--- src/rtl/uart_word_tx.sv ---
// uart_word_tx: sends one address/data word as a 10-byte 8N1 frame
// (0xaa, addr LSB-first, data LSB-first, 0x55) on uart_txd.
// All outputs come straight from flops; the next-state logic computes
// both the control state and the value the line will carry next cycle.
module uart_word_tx #(
    parameter int CLK_HZ        = 50000000,
    parameter int SCLK_HZ       = 25000000,
    parameter int COUNTER_WIDTH = 9
) (
    input  logic        clk,
    input  logic        reset,
    input  logic        start,
    input  logic [31:0] addr,
    input  logic [31:0] data,
    output logic        ready,
    output logic        busy,
    output logic        done,
    output logic        uart_txd
);

    localparam int BIT_CYCLES = CLK_HZ / SCLK_HZ;
    localparam logic [COUNTER_WIDTH-1:0] LAST_CNT = COUNTER_WIDTH'(BIT_CYCLES - 1);
    localparam logic [COUNTER_WIDTH-1:0] CNT_ONE  = COUNTER_WIDTH'(1);
    localparam logic [COUNTER_WIDTH-1:0] CNT_ZERO = COUNTER_WIDTH'(0);

    typedef enum logic [1:0] {
        ST_IDLE  = 2'd0,
        ST_START = 2'd1,
        ST_DATA  = 2'd2,
        ST_STOP  = 2'd3
    } state_t;

    // Byte n of the frame sits in bits [8n+7:8n], so byte 0 (0xaa) goes first.
    function automatic logic [79:0] pack_frame(input logic [31:0] a, input logic [31:0] d);
        return {8'h55, d, a, 8'haa};
    endfunction

    // Bit position byte*8+bit is exactly the concatenation {byte, bit}.
    function automatic logic frame_bit(input logic [79:0] f, input logic [3:0] byte_i,
                                       input logic [2:0] bit_i);
        return f[{byte_i, bit_i}];
    endfunction

    state_t                   state_r, state_s;
    logic [COUNTER_WIDTH-1:0] cnt_r, cnt_s;
    logic [2:0]               bit_idx_r, bit_idx_s;
    logic [3:0]               byte_idx_r, byte_idx_s;
    logic [79:0]              frame_r, frame_s;
    logic                     txd_r, txd_s;
    logic                     ready_r, ready_s;
    logic                     busy_r;
    logic                     done_r, done_s;
    logic                     cnt_last_s;
    logic [2:0]               next_bit_idx_s;

    assign cnt_last_s     = (cnt_r == LAST_CNT);
    assign next_bit_idx_s = bit_idx_r + 3'd1;

    // Next-state and next-output computation for the frame sequencer.
    always_comb begin
        state_s    = state_r;
        cnt_s      = cnt_r;
        bit_idx_s  = bit_idx_r;
        byte_idx_s = byte_idx_r;
        frame_s    = frame_r;
        txd_s      = txd_r;
        ready_s    = ready_r;
        done_s     = 1'b0;

        case (state_r)
            ST_IDLE: begin
                if (start && ready_r) begin
                    state_s    = ST_START;
                    cnt_s      = CNT_ZERO;
                    bit_idx_s  = 3'd0;
                    byte_idx_s = 4'd0;
                    frame_s    = pack_frame(addr, data);
                    ready_s    = 1'b0;
                    txd_s      = 1'b0;
                end else begin
                    ready_s = 1'b1;
                    txd_s   = 1'b1;
                end
            end
            ST_START: begin
                if (cnt_last_s) begin
                    cnt_s     = CNT_ZERO;
                    bit_idx_s = 3'd0;
                    state_s   = ST_DATA;
                    txd_s     = frame_bit(frame_r, byte_idx_r, 3'd0);
                end else begin
                    cnt_s = cnt_r + CNT_ONE;
                end
            end
            ST_DATA: begin
                if (cnt_last_s) begin
                    cnt_s = CNT_ZERO;
                    if (bit_idx_r == 3'd7) begin
                        state_s   = ST_STOP;
                        bit_idx_s = 3'd0;
                        txd_s     = 1'b1;
                    end else begin
                        bit_idx_s = next_bit_idx_s;
                        txd_s     = frame_bit(frame_r, byte_idx_r, next_bit_idx_s);
                    end
                end else begin
                    cnt_s = cnt_r + CNT_ONE;
                end
            end
            ST_STOP: begin
                if (cnt_last_s) begin
                    cnt_s = CNT_ZERO;
                    if (byte_idx_r == 4'd9) begin
                        // Last stop bit done: back to idle with a one-cycle done.
                        state_s    = ST_IDLE;
                        byte_idx_s = 4'd0;
                        ready_s    = 1'b1;
                        done_s     = 1'b1;
                        txd_s      = 1'b1;
                    end else begin
                        // Next start bit follows immediately, no idle gap.
                        state_s    = ST_START;
                        byte_idx_s = byte_idx_r + 4'd1;
                        txd_s      = 1'b0;
                    end
                end else begin
                    cnt_s = cnt_r + CNT_ONE;
                end
            end
            default: begin
                state_s    = ST_IDLE;
                cnt_s      = CNT_ZERO;
                bit_idx_s  = 3'd0;
                byte_idx_s = 4'd0;
                ready_s    = 1'b1;
                txd_s      = 1'b1;
            end
        endcase
    end

    // State and output registers; reset abandons any frame in flight.
    always_ff @(posedge clk) begin
        if (reset) begin
            state_r    <= ST_IDLE;
            cnt_r      <= CNT_ZERO;
            bit_idx_r  <= 3'd0;
            byte_idx_r <= 4'd0;
            frame_r    <= 80'h0;
            txd_r      <= 1'b1;
            ready_r    <= 1'b1;
            busy_r     <= 1'b0;
            done_r     <= 1'b0;
        end else begin
            state_r    <= state_s;
            cnt_r      <= cnt_s;
            bit_idx_r  <= bit_idx_s;
            byte_idx_r <= byte_idx_s;
            frame_r    <= frame_s;
            txd_r      <= txd_s;
            ready_r    <= ready_s;
            busy_r     <= ~ready_s;
            done_r     <= done_s;
        end
    end

    assign uart_txd = txd_r;
    assign ready    = ready_r;
    assign busy     = busy_r;
    assign done     = done_r;

endmodule

--- config.mk ---
export PLATFORM = asap7
export DESIGN_NAME = uart_word_tx
export DESIGN_NICKNAME = d
export VERILOG_FILES = /design/src/rtl/uart_word_tx.sv
export SDC_FILE = /design/constraint.sdc
export NUM_CORES = 1
export LEC_CHECK = 0
export ABC_AREA = 1
export BUFFER_PORTS_ARGS = -buffer_cell BUFx2_ASAP7_75t_R
export CAP_MARGIN = 20
export CORE_AREA = 1.5 1.5 14.2 14.4
export CORNER = TC
export CTS_BUF_LIST = BUFx2_ASAP7_75t_R
export CTS_CLUSTER_DIAMETER = 30
export DETAILED_ROUTE_END_ITERATION = 8
export DIE_AREA = 0 0 15.7 15.9
export GPL_ROUTABILITY_DRIVEN = 0
export PLACE_DENSITY = 0.68
export SYNTH_ARGS = -nofsm -noshare
export SYNTH_HDL_FRONTEND = slang
export SYNTH_SLANG_ARGS = --single-unit
--- constraint.sdc ---
# times in ps, capacitances in fF
create_clock -name clk -period 500 [get_ports clk]
set_input_delay 100 -clock clk [delete_from_list [all_inputs] [get_ports clk]]
set_output_delay 100 -clock clk [all_outputs]
set_load 0.5 [all_outputs]
### Yosys cells after proc, flatten, opt, wreduce, memory -nomap -nowiden

Cells that the tools add are included.

* add/sub/neg operators: 3
* bitwise operators: 3
* multiplexer cells: 33
* eq/ne operators: 11
* magnitude comparators: 2
* reductions and logical operators: 11

Operators by type and width (count)
* 9-bit 2-to-1 mux: 2
* 9-bit case mux with 2 select lines: 1
* 7-bit by 8-bit < comparator with 1-bit output (second input constant): 2
* 3-bit 2-to-1 mux: 4
* 4-bit 2-to-1 mux: 3
* 1-bit 2-to-1 mux: 11
* 2-bit 2-to-1 mux: 5
* 2-bit != test (second input constant): 5
* 9-bit by 1-bit adder with 9-bit output (second input constant): 1
* 9-bit by 1-bit equality test with 1-bit output (second input constant): 1
* 3-bit case mux with 3 select lines: 1
* 2-bit case mux with 4 select lines: 1
* 4-bit case mux with 2 select lines: 1
* 1-bit binary-select mux with 7-bit select: 1
* 3-bit AND reduction: 2
* 3-bit OR reduction: 2
* 5-bit AND reduction: 1
* 4-bit by 1-bit adder with 4-bit output (second input constant): 1
* 1-bit binary-select mux with 4-bit select: 1
* 2-bit equality test (second input constant): 2
* 4-bit equality test (second input constant): 1
* 1-bit case mux with 4 select lines: 1
* 4-bit AND reduction: 1
* 3-bit by 1-bit adder with 3-bit output (second input constant): 1
* other kinds (9): 11

* register bits after elaboration: 91
* output and inout bits: 4
* logic and storage cells: 72

### Longest topological paths before layout

Gate-level depths: netlist of the first run.

* depth after elaboration: 6
* depth in mapped cells: 13

### Worst setup path after synthesis of the first run

OpenSTA, ideal clock, no wires.

* kind: register to register
* from: register cnt_r[0]
* to: register byte_idx_r[3]
* path slack: 225.7 ps
* setup time: 20.5 ps
* path buffers: 0
* arrival: 253.7 ps
* cell stages (with the launch flop): 10
* cells stage by stage: DFFHQNx1 -> INVx1 -> NAND2x1 -> OR5x1 -> NOR2x1 -> NAND2x1 -> NAND2x2 -> INVx2 -> OR3x1 -> AOI21x1

* cells in the longest elaborated chain, start to end: 3

RTL lines
* start, declared: line 45 `logic [COUNTER_WIDTH-1:0] cnt_r, cnt_s;`
* start signal, assigned: line 155 `cnt_r <= cnt_s;`
* 9-bit by 1-bit equality test with 1-bit output: line 56 `assign cnt_last_s = (cnt_r == LAST_CNT);`
* 2-bit != test (no line)
* 3-bit AND reduction (no line)
* end signal, assigned: line 157 `byte_idx_r <= byte_idx_s;`
* end, declared: line 47 `logic [3:0] byte_idx_r, byte_idx_s;`

No other way between the ends.
A chain may end at the register's enable or synchronous reset.

### Worst setup path after layout of the first run

* from: register bit_idx_r[0]
* to: register txd_r, in the netlist uart_txd

* cells in the longest elaborated chain, start to end: 6
* elaborated cells between the ends (all ways): 7

RTL lines
* start, declared: line 46 `logic [2:0] bit_idx_r, bit_idx_s;`
* start signal, assigned: line 156 `bit_idx_r <= bit_idx_s;`
* 3-bit by 1-bit adder with 3-bit output: line 57 `assign next_bit_idx_s = bit_idx_r + 3'd1;`
* 1-bit binary-select mux with 7-bit select: line 41 `return f[{byte_i, bit_i}];`
* 1-bit 2-to-1 mux (implied by the code): line 41
* 1-bit 2-to-1 mux *: line 98 `if (bit_idx_r == 3'd7) begin`
* 1-bit 2-to-1 mux *: line 96 `if (cnt_last_s) begin`
* 1-bit case mux with 4 select lines *: line 70 `case (state_r)`
* end signal, assigned: line 159 `txd_r <= txd_s;`
* end, declared: line 49 `logic txd_r, txd_s;`

Mark *: on every way between the ends. The rest lies on a longest branch, timed or not. The select of a mux whose other input is x is not followed.

==> key figures, run 1 <==
Die
  – Die height: 15.9 um
  – Die width: 15.7 um
  – Placeable core area: 160 um^2
  – Ports: 71
  – Effective utilization at floorplan: 41.1%
  – Die ar.: 250 um^2
  – Cell Rows: 47

Clocking
  – Clk pin slew, worst setup/hold paths: 45 ps
  – Hold buffer count at CTS: 0
  – CTS Buffer Depth: 2
  – Post-CTS setup buffers: 0
  – CTS tree: built
  – Post_cts resized: 0
  – Number of H-tree levels: 3
  – CTS Buf Count: 9
  – Root Buffer: BUFx2
  – CTS Sinks: 87
  – Clock Latency Late Sink: 72 ps

Yosys
  – Post-synthesis async set-or-reset flop share: 0%
  – Mapped Area: 65.9 um^2
  – Area leader, netlist: DFFHQNx1
  – Mapped Cells: 520
  – Top post-synthesis cells by area: DFFHQNx1, NAND2x1, OA211x2
  – Top-area cell type share of the netlist area: 38.5%
  – Post-synthesis sequential area ratio: 38.5%
  – Syn Area/Cell: 0.127 um^2
  – Most common cell in the netlist: DFFHQNx1
  – Most common flop cell mapped by yosys: DFFHQNx1
  – Synth cell types: 29
  – Yosys warns: 1
  – Synth Register Bits: 87
  – Most instantiated cells after synthesis: DFFHQNx1, NAND2x1, OA211x2, INVx1
  – Syn nets: 587

Layout
  – # diodes: 0
  – Layout cell share with drive strength beyond 1: 38.1%
  – Area growth from synthesis to layout: 10.7%
  – Final net count: 642
  – Finished Layout Cells: 674

Status
  – Status: complete, no violations

STA
  – # setup viols final: 0
  – Fin. Hold Viols: 0
  – Worst Max-Slew Pin Slew: 246 ps
  – Unrepaired setup endpoints after global routing: false
  – Clock Skew: 8.15 ps
  – Peak Freq: 2770 MHz
  – Total negative slack: 0 ps
  – Tmin final: 361 ps
  – Final Max Slew Viols: 0
  – Share of the clock period used by the worst path: 72.1%
  – Rel. slew slack: 23.0%

Routing
  – DRT iter0 DRCs: 63
  – Post-route DRC: 0
  – Detail Route Antenna Nets: 0
  – Via density: 6.86
  – Wire per inst: 1.97 um
  – Via count: 4626
  – Wirelength, routed: 1330 um
  – Total iterations of the first detailed-routing run: 2

Critical path
  – Max incr delay on CP: 105 ps
  – CP bufs+invs: 0
  – Crit Path Category: flip-flop to flip-flop
  – Worst-path cell chain: NOR2x2 > AND2x4 > NAND2x2 > OAI21x1 > AOI21x1 > NAND2x1 > NAND2x1 > NOR2x1 > OAI21x1 > AOI21x1 > OAI21x1
  – Top cell by count, worst path: OAI21x1
  – Setup crit end kind: flip-flop
  – CP required: 555 ps
  – Slowest cell on crit path: DFFHQNx1
  – Worst path arrival time: 415 ps
  – CP max FO: 16
  – Delay-heaviest family, CP: simple AND/OR/NAND/NOR gates
  – Reg2reg setup slack: 139 ps
  – Startpoint Class: flip-flop

Place
  – Placed insts: 658
  – I/O Buffers: 70
  – Placed wire-length estimate: 975 um

Global routing
  – GRT Util Overall: 6.71%
  – First-pass GRT wire length: 2160 um
  – Grt ovf: 0
  – Pin count of the biggest net entering global routing: 81
  – Vias in the first global route: 4368

Power and ir drop
  – Static leakage: 62.4 nW
  – Peak VDD IR: 2.87 mV
  – Power per Cell Area: 11300 nW/um^2

Run
  – Max Cap Viol: 0

Min path
  – Hold WC Path Type: input port to flip-flop
final timing paths:
path / startpoint / to / cells past startpoint
min reg2reg: uart_txd$_SDFFE_PP1P_ / uart_txd$_SDFFE_PP1P_ / 2
max: bit_idx_r[0]$_SDFFE_PP0P_ / uart_txd$_SDFFE_PP1P_ / 11
min: data[28] / frame_r[68]$_SDFFE_PP0P_ / 2
max reg2reg: bit_idx_r[0]$_SDFFE_PP0P_ / uart_txd$_SDFFE_PP1P_ / 11
through the flow:
step | cell area (um^2) | power, mW | setup slack [ps] | util, % | hold slack (ps)
floorplan | 65.9 | 0.698 | 226 | - | 66.1
global placement | 71.7 | 0.734 | 155 | 44.7 | 70.4
detailed placement | 71.7 | 0.736 | 151 | 44.7 | 70.2
CTS | 72.9 | 0.826 | 142 | 45.5 | 39.5
global route | 72.9 | 0.856 | 128 | 45.5 | 33.1
finish | 72.9 | 0.822 | 139 | 45.5 | 43.2
cells by family after synthesis:
logic type / synth area share [%]
XOR/XNOR: 0.243
buffers and inverters: 8.03
flip-flops: 38.5
AND/OR/NAND/NOR: 24.8
AO/OA/AOI/OAI: 28.5
sequential cells by signal, summed over array words and instances, names as in the netlist:
name / count
frame_r: 65
busy: 1
ready: 1
done: 1
state_r: 2
uart_txd: 1
cnt_r: 9
byte_idx_r: 4
bit_idx_r: 3
layout make-up:
class	instances	area [um^2]
clock buffers	9	0.656
clock inverters	7	0.510
fillers	817	87.4
inverters	58	2.76
multi-input cells	344	35.2
flip-flops and latches	87	25.4
well taps	94	2.74
repair buffers	75	5.66
worst register-to-register path, stage by stage, from the launching register on:
cell	delay, ps
DFFHQNx1	105
NOR2x2	70
AND2x4	45
NAND2x2	12
OAI21x1	14
AOI21x1	15
NAND2x1	12
NAND2x1	16
NOR2x1	14
OAI21x1	15
AOI21x1	12
OAI21x1	14
per-layer routing:
layer | part of all wire, % | vias to the layer above | routed length [um] | track usage, %
M7 | 0 | - | 0 | 0
M6 | 0 | 0 | 0 | 0
M5 | 3.6 | 0 | 48 | 2.30
M4 | 8.2 | 37 | 109 | 2.89
M3 | 45 | 211 | 602 | 12.1
M2 | 43 | 2514 | 569 | 15.6
M1 | - | 1864 | - | -
cell usage in the layout, fill, tap and decap left out, types with 2 or more instances in the layout:
cell type  instances
OR3x1             20
BUFx3              3
NAND2x2            5
NOR2x1            40
NOR2x2             4
AO21x1            15
AOI22x1            2
BUFx6f             2
AO32x1             2
NAND2x1           76
BUFx2             79
AO22x1             4
AND2x2            12
INVx3              6
DFFHQNx1          87
INVx2             10
AND3x1            14
OAI22x1            6
NAND3x1            2
AOI211x1           2
INVx1             47
OA21x2            40
OAI21x1           21
OA211x2           55
AND2x4             2
AOI21x1           19
power breakdown:
part / internal (mW) / total, mW / leakage (nW) / switching, mW
registers: 0.308 / 0.353 / 19.6 / 0.0453
clock network: 0.0236 / 0.0963 / 1.15 / 0.0727
logic: 0.163 / 0.373 / 41.7 / 0.210
Power figures use the tool's default switching activity.
==> run 2: changes to the inputs <==
==> constraint.sdc (replaced) <==
# times in ps, capacitances in fF
create_clock -name clk -period 335 [get_ports clk]
set_input_delay 67 -clock clk [delete_from_list [all_inputs] [get_ports clk]]
set_output_delay 67 -clock clk [all_outputs]
set_load 0.5 [all_outputs]
==> run 2 against run 1 <==
Effect of this change: critical path depth unchanged; clock power increased by 56%; sequential power increased by 49%; critical endpoint unchanged; largest power group unchanged.
==> key figures, run 2 (synthesis results as in run 1) <==
Status
  – Status: complete, no violations

Clocking
  – Clock Latency Late Sink: 71 ps (about the same)
  – Hold buffer count at CTS: 0 (unchanged)
  – Post_cts resized: 0 (unchanged)
  – CTS Buf Count: 9 (unchanged)
  – CTS Buffer Depth: 2 (unchanged)
  – Clk pin slew, worst setup/hold paths: 46 ps (about the same)
  – Post-CTS setup buffers: 0 (unchanged)
  – CTS tree: built
  – Root Buffer: BUFx2
  – Number of H-tree levels: 3 (unchanged)
  – CTS Sinks: 87 (unchanged)

STA
  – PnR worst setup slack: 12.1 ps (-127 ps)
  – Share of the clock period used by the worst path: 96.4% (+24 points)
  – Worst Max-Slew Pin Slew: 117 ps (-129 ps)
  – Total negative slack: 0 ps (unchanged)
  – Final Max Slew Viols: 0 (unchanged)
  – Clock Skew: 7.08 ps (-1.07 ps)
  – Rel. slew slack: 63.5% (+40 points)
  – Tmin final: 323 ps (-37.8 ps)
  – Unrepaired setup endpoints after global routing: false
  – # setup viols final: 0 (unchanged)
  – Peak Freq: 3100 MHz (+12%)
  – Fin. Hold Viols: 0 (unchanged)

Power and ir drop
  – Power per Cell Area: 16900 nW/um^2 (+49%)
  – Peak VDD IR: 4.11 mV (+43%)
  – Static leakage: 63.9 nW (+2.5%)

Routing
  – DRT iter0 DRCs: 114 (+81%)
  – Total iterations of the first detailed-routing run: 2 (unchanged)
  – Detail Route Antenna Nets: 0 (unchanged)
  – Via count: 4638 (+0.26%)
  – Via density: 6.81 (-0.77%)
  – Post-route DRC: 0 (unchanged)
  – Wire per inst: 1.95 um (-1.1%)
  – Wirelength, routed: 1330 um (about the same)

Global routing
  – Grt ovf: 0 (unchanged)
  – Pin count of the biggest net entering global routing: 47 (-42%)
  – First-pass GRT wire length: 2140 um (-0.93%)
  – GRT Util Overall: 6.68% (-0.029 points)
  – Vias in the first global route: 4395 (+0.62%)

Critical path
  – Crit Path Category: flip-flop to flip-flop
  – Top cell by count, worst path: OAI21x1
  – Startpoint Class: flip-flop
  – CP max FO: 17 (+1)
  – Max incr delay on CP: 70 ps (-34 ps)
  – CP required: 391 ps (-164 ps)
  – Slowest cell on crit path: DFFHQNx1
  – Worst path arrival time: 379 ps (-37 ps)
  – Setup crit end kind: flip-flop
  – RR Startpoint: bit_idx_r[1]$_SDFFE_PP0P_
  – Crit path launch: bit_idx_r[1]$_SDFFE_PP0P_
  – Worst-path cell chain: BUFx3 > INVx2 > AO22x1 > NOR2x1 > OAI21x1 > AOI21x1 > NAND2x1 > NOR2x1 > OAI21x1 > AOI21x1 > OAI21x1

Die
  – Die width: 15.7 um (unchanged)
  – Placeable core area: 160 um^2 (unchanged)
  – Die ar.: 250 um^2 (unchanged)
  – Cell Rows: 47 (unchanged)
  – Effective utilization at floorplan: 41.1% (unchanged)
  – Ports: 71 (unchanged)
  – Die height: 15.9 um (unchanged)

Layout
  – Fillers: 815 (-0.24%)
  – Final net count: 649 (+1.1%)
  – Layout cell share with drive strength beyond 1: 38.8% (+0.74 points)
  – Most common cell after layout, fill and taps aside: DFFHQNx1
  – Largest register FFs: 65 (unchanged)
  – # diodes: 0 (unchanged)
  – Finished Layout Cells: 681 (+1.0%)
  – Commonest non-fill, non-tap cells in the layout: DFFHQNx1, BUFx2, NAND2x1
  – Area growth from synthesis to layout: 12.0%
  – Regs by FF count: frame_r (65), cnt_r (9), byte_idx_r (4)
  – Biggest register: frame_r

Run
  – Max Cap Viol: 0 (unchanged)

Place
  – I/O Buffers: 70 (unchanged)
  – Placed wire-length estimate: 1020 um (+4.3%)
  – Placed insts: 665 (+1.1%)
  – Place WS: 22.0 ps (-129 ps)

Min path
  – Hold WC Path Type: input port to flip-flop
  – Worst Min Path Start: reset
==> run 2: final timing paths <==
check	to	slack, ps	cells past startpoint
worst max-delay path	uart_txd$_SDFFE_PP1P_	12	11
worst min-delay path	byte_idx_r[3]$_SDFFE_PP0P_	9	2
worst max register to register	uart_txd$_SDFFE_PP1P_	12	11
worst min register to register	uart_txd$_SDFFE_PP1P_	71	2
==> run 2: cell type report <==
type,count,area (um^2),share of cell area (%)
clock buffers,9,0.656,0.889
clock inverters,7,0.598,0.810
inverters,58,2.76,3.73
multi-input cells,344,35.2,47.7
flip-flops and latches,87,25.4,34.4
well taps,94,2.74,3.71
repair buffers,82,6.44,8.73
==> run 2: report_power, final <==
group	leakage, nW	total (mW)	internal (mW)	switching (mW)
clock	1.30	0.150	0.0372	0.113
sequential	19.6	0.527	0.459	0.0675
combinational	43.0	0.567	0.251	0.316
==> run 2: worst max-delay path: cells and delay by family, from the launching register on <==
family                 cells  cell delay, ps
flip-flops                 1              70
AND/OR/NAND/NOR            3              42
buffers and inverters      2              86
AO/OA/AOI/OAI              6             105
==> run 2: metrics by stage <==
| stage | total power [mW] | area [um^2] | util [%] | hold slack [ps] |
|---|---|---|---|---|
| after floorplan | 1.04 | 65.9 | - | 61.7 |
| after global placement | 1.10 | 72.5 | 45.2 | 70.3 |
| after detailed placement | 1.11 | 72.5 | 45.2 | 70.2 |
| after CTS | 1.25 | 73.8 | 46.0 | 5.46 |
| after global routing | 1.29 | 73.8 | 46.0 | 3.11 |
| final | 1.24 | 73.8 | 46.0 | 9.27 |
==> run 2: metal layers <==
layer | global-route usage (%) | vias up | wire [um] | part of all wire, %
M1 | - | 1878 | - | -
M2 | 15.8 | 2504 | 589 | 44
M3 | 12.0 | 215 | 584 | 44
M4 | 2.38 | 41 | 100 | 7.5
M5 | 2.45 | 0 | 54 | 4.1
M6 | 0 | 0 | 0 | 0
M7 | 0 | - | 0 | 0
==> run 3: changes to the inputs <==
--- a/config.mk
+++ b/config.mk
@@ -15,7 +15,7 @@
 export DETAILED_ROUTE_END_ITERATION = 8
 export DIE_AREA = 0 0 15.7 15.9
 export GPL_ROUTABILITY_DRIVEN = 0
-export PLACE_DENSITY = 0.68
+export PLACE_DENSITY = 0.7
 export SYNTH_ARGS = -nofsm -noshare
 export SYNTH_HDL_FRONTEND = slang
 export SYNTH_SLANG_ARGS = --single-unit
==> constraint.sdc (replaced) <==
# times in ps, capacitances in fF
create_clock -name clk -period 280 [get_ports clk]
set_input_delay 56 -clock clk [delete_from_list [all_inputs] [get_ports clk]]
set_output_delay 56 -clock clk [all_outputs]
set_load 0.5 [all_outputs]
==> run 3 against run 2 <==
Effect of this change: the run now ends with negative setup slack unresolved; count of clock-buffer cells in the layout stayed put; power grew 28%; cell area up 11%; combinational power increased by 35%; global-route usage increased by 0.25 points; non-clock buffer count grew 92; first-iteration DRC count down 28%; sequential cell count stayed put; cell count is 14% higher; highest routed layer unchanged; critical endpoint unchanged.
==> key figures, run 3 (synthesis results as in run 1) <==
Routing
  – Post-route DRC: 0 (unchanged)
  – Via density: 6.51 (-4.4%)
  – Total iterations of the first detailed-routing run: 2 (unchanged)
  – Wirelength, routed: 1410 um (+6.1%)
  – Top sig layer: M5
  – M2 WL: 603 um (+2.4%)
  – Wire length on M4: 102 um (+2.0%)
  – Via count: 5033 (+8.5%)
  – DRT iter0 DRCs: 82 (-28%)
  – M3 Wirelength: 644 um (+10%)
  – Wire per inst: 1.82 um (-6.5%)
  – Detail Route Antenna Nets: 0 (unchanged)

STA
  – Share of the clock period used by the worst path: 102% (+5.7 points)
  – Rel. slew slack: 60.0% (-3.5 points)
  – Final Max Slew Viols: 0 (unchanged)
  – Fin. Hold Viols: 0 (unchanged)
  – Worst Max-Slew Pin Slew: 128 ps (+11.2 ps)
  – # setup viols final: 1 (+1)
  – Clock Skew: 8.05 ps (+0.966 ps)
  – Peak Freq: 3500 MHz (+13%)
  – Tmin final: 286 ps (-37.0 ps)
  – Unrepaired setup endpoints after global routing: true
  – PnR worst setup slack: -5.87 ps (-18.0 ps)
  – Total negative slack: -5.87 ps (-5.87 ps)

Layout
  – Area growth from synthesis to layout: 24.2%
  – Commonest non-fill, non-tap cells in the layout: BUFx2, DFFHQNx1, NAND2x1
  – Fillers: 816 (+0.12%)
  – Biggest register: frame_r
  – Multi-input gate area: 35.2 um^2 (unchanged)
  – Final net count: 741 (+14%)
  – Finished Layout Cells: 773 (+14%)
  – Layout cell share with drive strength beyond 1: 47.1% (+8.3 points)
  – Final instance area: 81.8 um^2 (+11%)
  – # diodes: 0 (unchanged)
  – Largest register FFs: 65 (unchanged)
  – Regs by FF count: frame_r (65), cnt_r (9), byte_idx_r (4)
  – Most common cell after layout, fill and taps aside: BUFx2
  – Reg area: 25.4 um^2 (unchanged)

Critical path
  – CP max FO: 8 (-9)
  – Worst path arrival time: 345 ps (-33 ps)
  – Max incr delay on CP: 64 ps (-6 ps)
  – Startpoint Class: flip-flop
  – CP bufs+invs: 2 (unchanged)
  – Setup crit end kind: flip-flop
  – Worst-path cell chain: BUFx3 > NOR2x2 > AND2x4 > INVx3 > NAND2x2 > AOI21x1 > NAND2x1 > AOI21x1 > NOR2x1 > OAI21x1 > AOI21x1 > OAI21x1
  – Top cell by count, worst path: AOI21x1
  – Crit Path Category: flip-flop to flip-flop
  – CP required: 339 ps (-51 ps)
  – Delay-heaviest family, CP: simple AND/OR/NAND/NOR gates
  – Cells on worst reg2reg path: 12 (+1)
  – Crit. path cell count: 12 (+1)
  – Slowest cell on crit path: DFFHQNx1

Die
  – Die width: 15.7 um (unchanged)
  – Placeable core area: 160 um^2 (unchanged)
  – Die ar.: 250 um^2 (unchanged)
  – Ports: 71 (unchanged)
  – Die height: 15.9 um (unchanged)
  – Cell Rows: 47 (unchanged)
  – Effective utilization at floorplan: 41.1% (unchanged)

Clocking
  – Clk pin slew, worst setup/hold paths: 50 ps (+4 ps)
  – Root Buffer: BUFx2
  – CTS tree: built
  – CTS Buffer Depth: 2 (unchanged)
  – CTS Sinks: 87 (unchanged)
  – Number of H-tree levels: 3 (unchanged)
  – Clock Latency Late Sink: 75 ps (+4 ps)
  – CTS Buf Count: 9 (unchanged)

Place
  – Place WS: -15.2 ps (-37.2 ps)
  – Placed cell areas: 74.3 um^2 (+2.5%)
  – Placed insts: 685 (+3.0%)
  – I/O Buffers: 70 (unchanged)
  – Placed wire-length estimate: 1050 um (+3.6%)

Power and ir drop
  – Power per Cell Area: 19400 nW/um^2 (+15%)
  – Sequential share of power: 39.3% (-3.1 points)
  – NetSw: 0.629 mW (+27%)
  – Static leakage: 74.6 nW (+17%)
  – Net Sw Frac: 39.6% (-0.30 points)
  – Clk pwr share: 12.6% (+0.6 points)
  – Final total power: 1.59 mW (+28%)
  – Peak VDD IR: 5.36 mV (+31%)
  – Gate power share: 48.1% (+2.5 points)
  – Power Internal: 0.961 mW (+29%)

Global routing
  – Pin count of the biggest net entering global routing: 50 (+6.4%)
  – First-pass GRT wire length: 2210 um (+3.3%)
  – Vias in the first global route: 4551 (+3.5%)
  – GRT Util Overall: 6.92% (+0.25 points)
  – Grt ovf: 0 (unchanged)

Status
  – Status: finished with violations
  – Failing checks: negative setup slack

Min path
  – Hold depth: 3 (+1)
  – Hold WC Path Type: input port to flip-flop

Run
  – Max Cap Viol: 0 (unchanged)
[run 3: changes by cell type in the layout (fill, tap and decap cells not counted), sizes merged]
| cell | delta |
|---|---|
| BUF | +92 |
| CKINVDC | +1 |
| INV | -1 |
[run 3: worst register-to-register path, stage by stage, from the launching register on]
cell and delay, ps:
DFFHQNx1 64, BUFx3 23, NOR2x2 24, AND2x4 35, INVx3 14, NAND2x2 13
AOI21x1 15, NAND2x1 12, AOI21x1 13, NOR2x1 17, OAI21x1 17, AOI21x1 12
OAI21x1 14
[run 3: worst paths after layout]
kind,startpoint,endpoint,slack [ps]
setup reg to reg,bit_idx_r[1]$_SDFFE_PP0P_,uart_txd$_SDFFE_PP1P_,-6
hold / removal,reset,byte_idx_r[3]$_SDFFE_PP0P_,10
setup / recovery,bit_idx_r[1]$_SDFFE_PP0P_,uart_txd$_SDFFE_PP1P_,-6
hold reg to reg,uart_txd$_SDFFE_PP1P_,uart_txd$_SDFFE_PP1P_,71
[run 3: power groups by stage]
stage | Clock, mW | Combinational (mW) | Sequential (mW)
after floorplan | 0 | 0.613 | 0.633
after global placement | 0 | 0.706 | 0.646
after detailed placement | 0 | 0.712 | 0.645
after CTS | 0.202 | 0.736 | 0.626
after global routing | 0.214 | 0.805 | 0.632
final | 0.201 | 0.765 | 0.625
[run 3: what timing repair did]
action | 4_1_cts | 5_1_grt
hold endpoints to repair | 18 | 48
setup buffers | 5 | 2
endpoints found under the setup margin | 2 | 33
gates resized for setup | 7 | 5
hold buffers | 17 | 48
pin swaps | 3 | 8
[run 3: stage by stage]
stage | utilization (%) | hold WS (ps)
floorplan | - | 50.7
global placement | 46.4 | 70.5
detailed placement | 46.4 | 69.9
CTS | 48.6 | 0.423
global route | 51.0 | 4.52
finish | 51.0 | 10.3
[run 3: per-layer routing]
| layer | global-route usage (%) | vias to the layer above |
|---|---|---|
| M3 | 12.4 | 230 |
| M5 | 2.67 | 0 |
| M7 | 0 | - |
| M6 | 0 | 0 |
| M4 | 2.78 | 45 |
| M1 | - | 2062 |
| M2 | 16.1 | 2696 |
[run 3: cell type report]
class                   count  area share, %
multi-input cells         344           43.1
flip-flops and latches     87           31.0
repair buffers            174           17.1
inverters                  58           3.47
well taps                  94           3.35
clock inverters             7           1.23
clock buffers               9          0.802
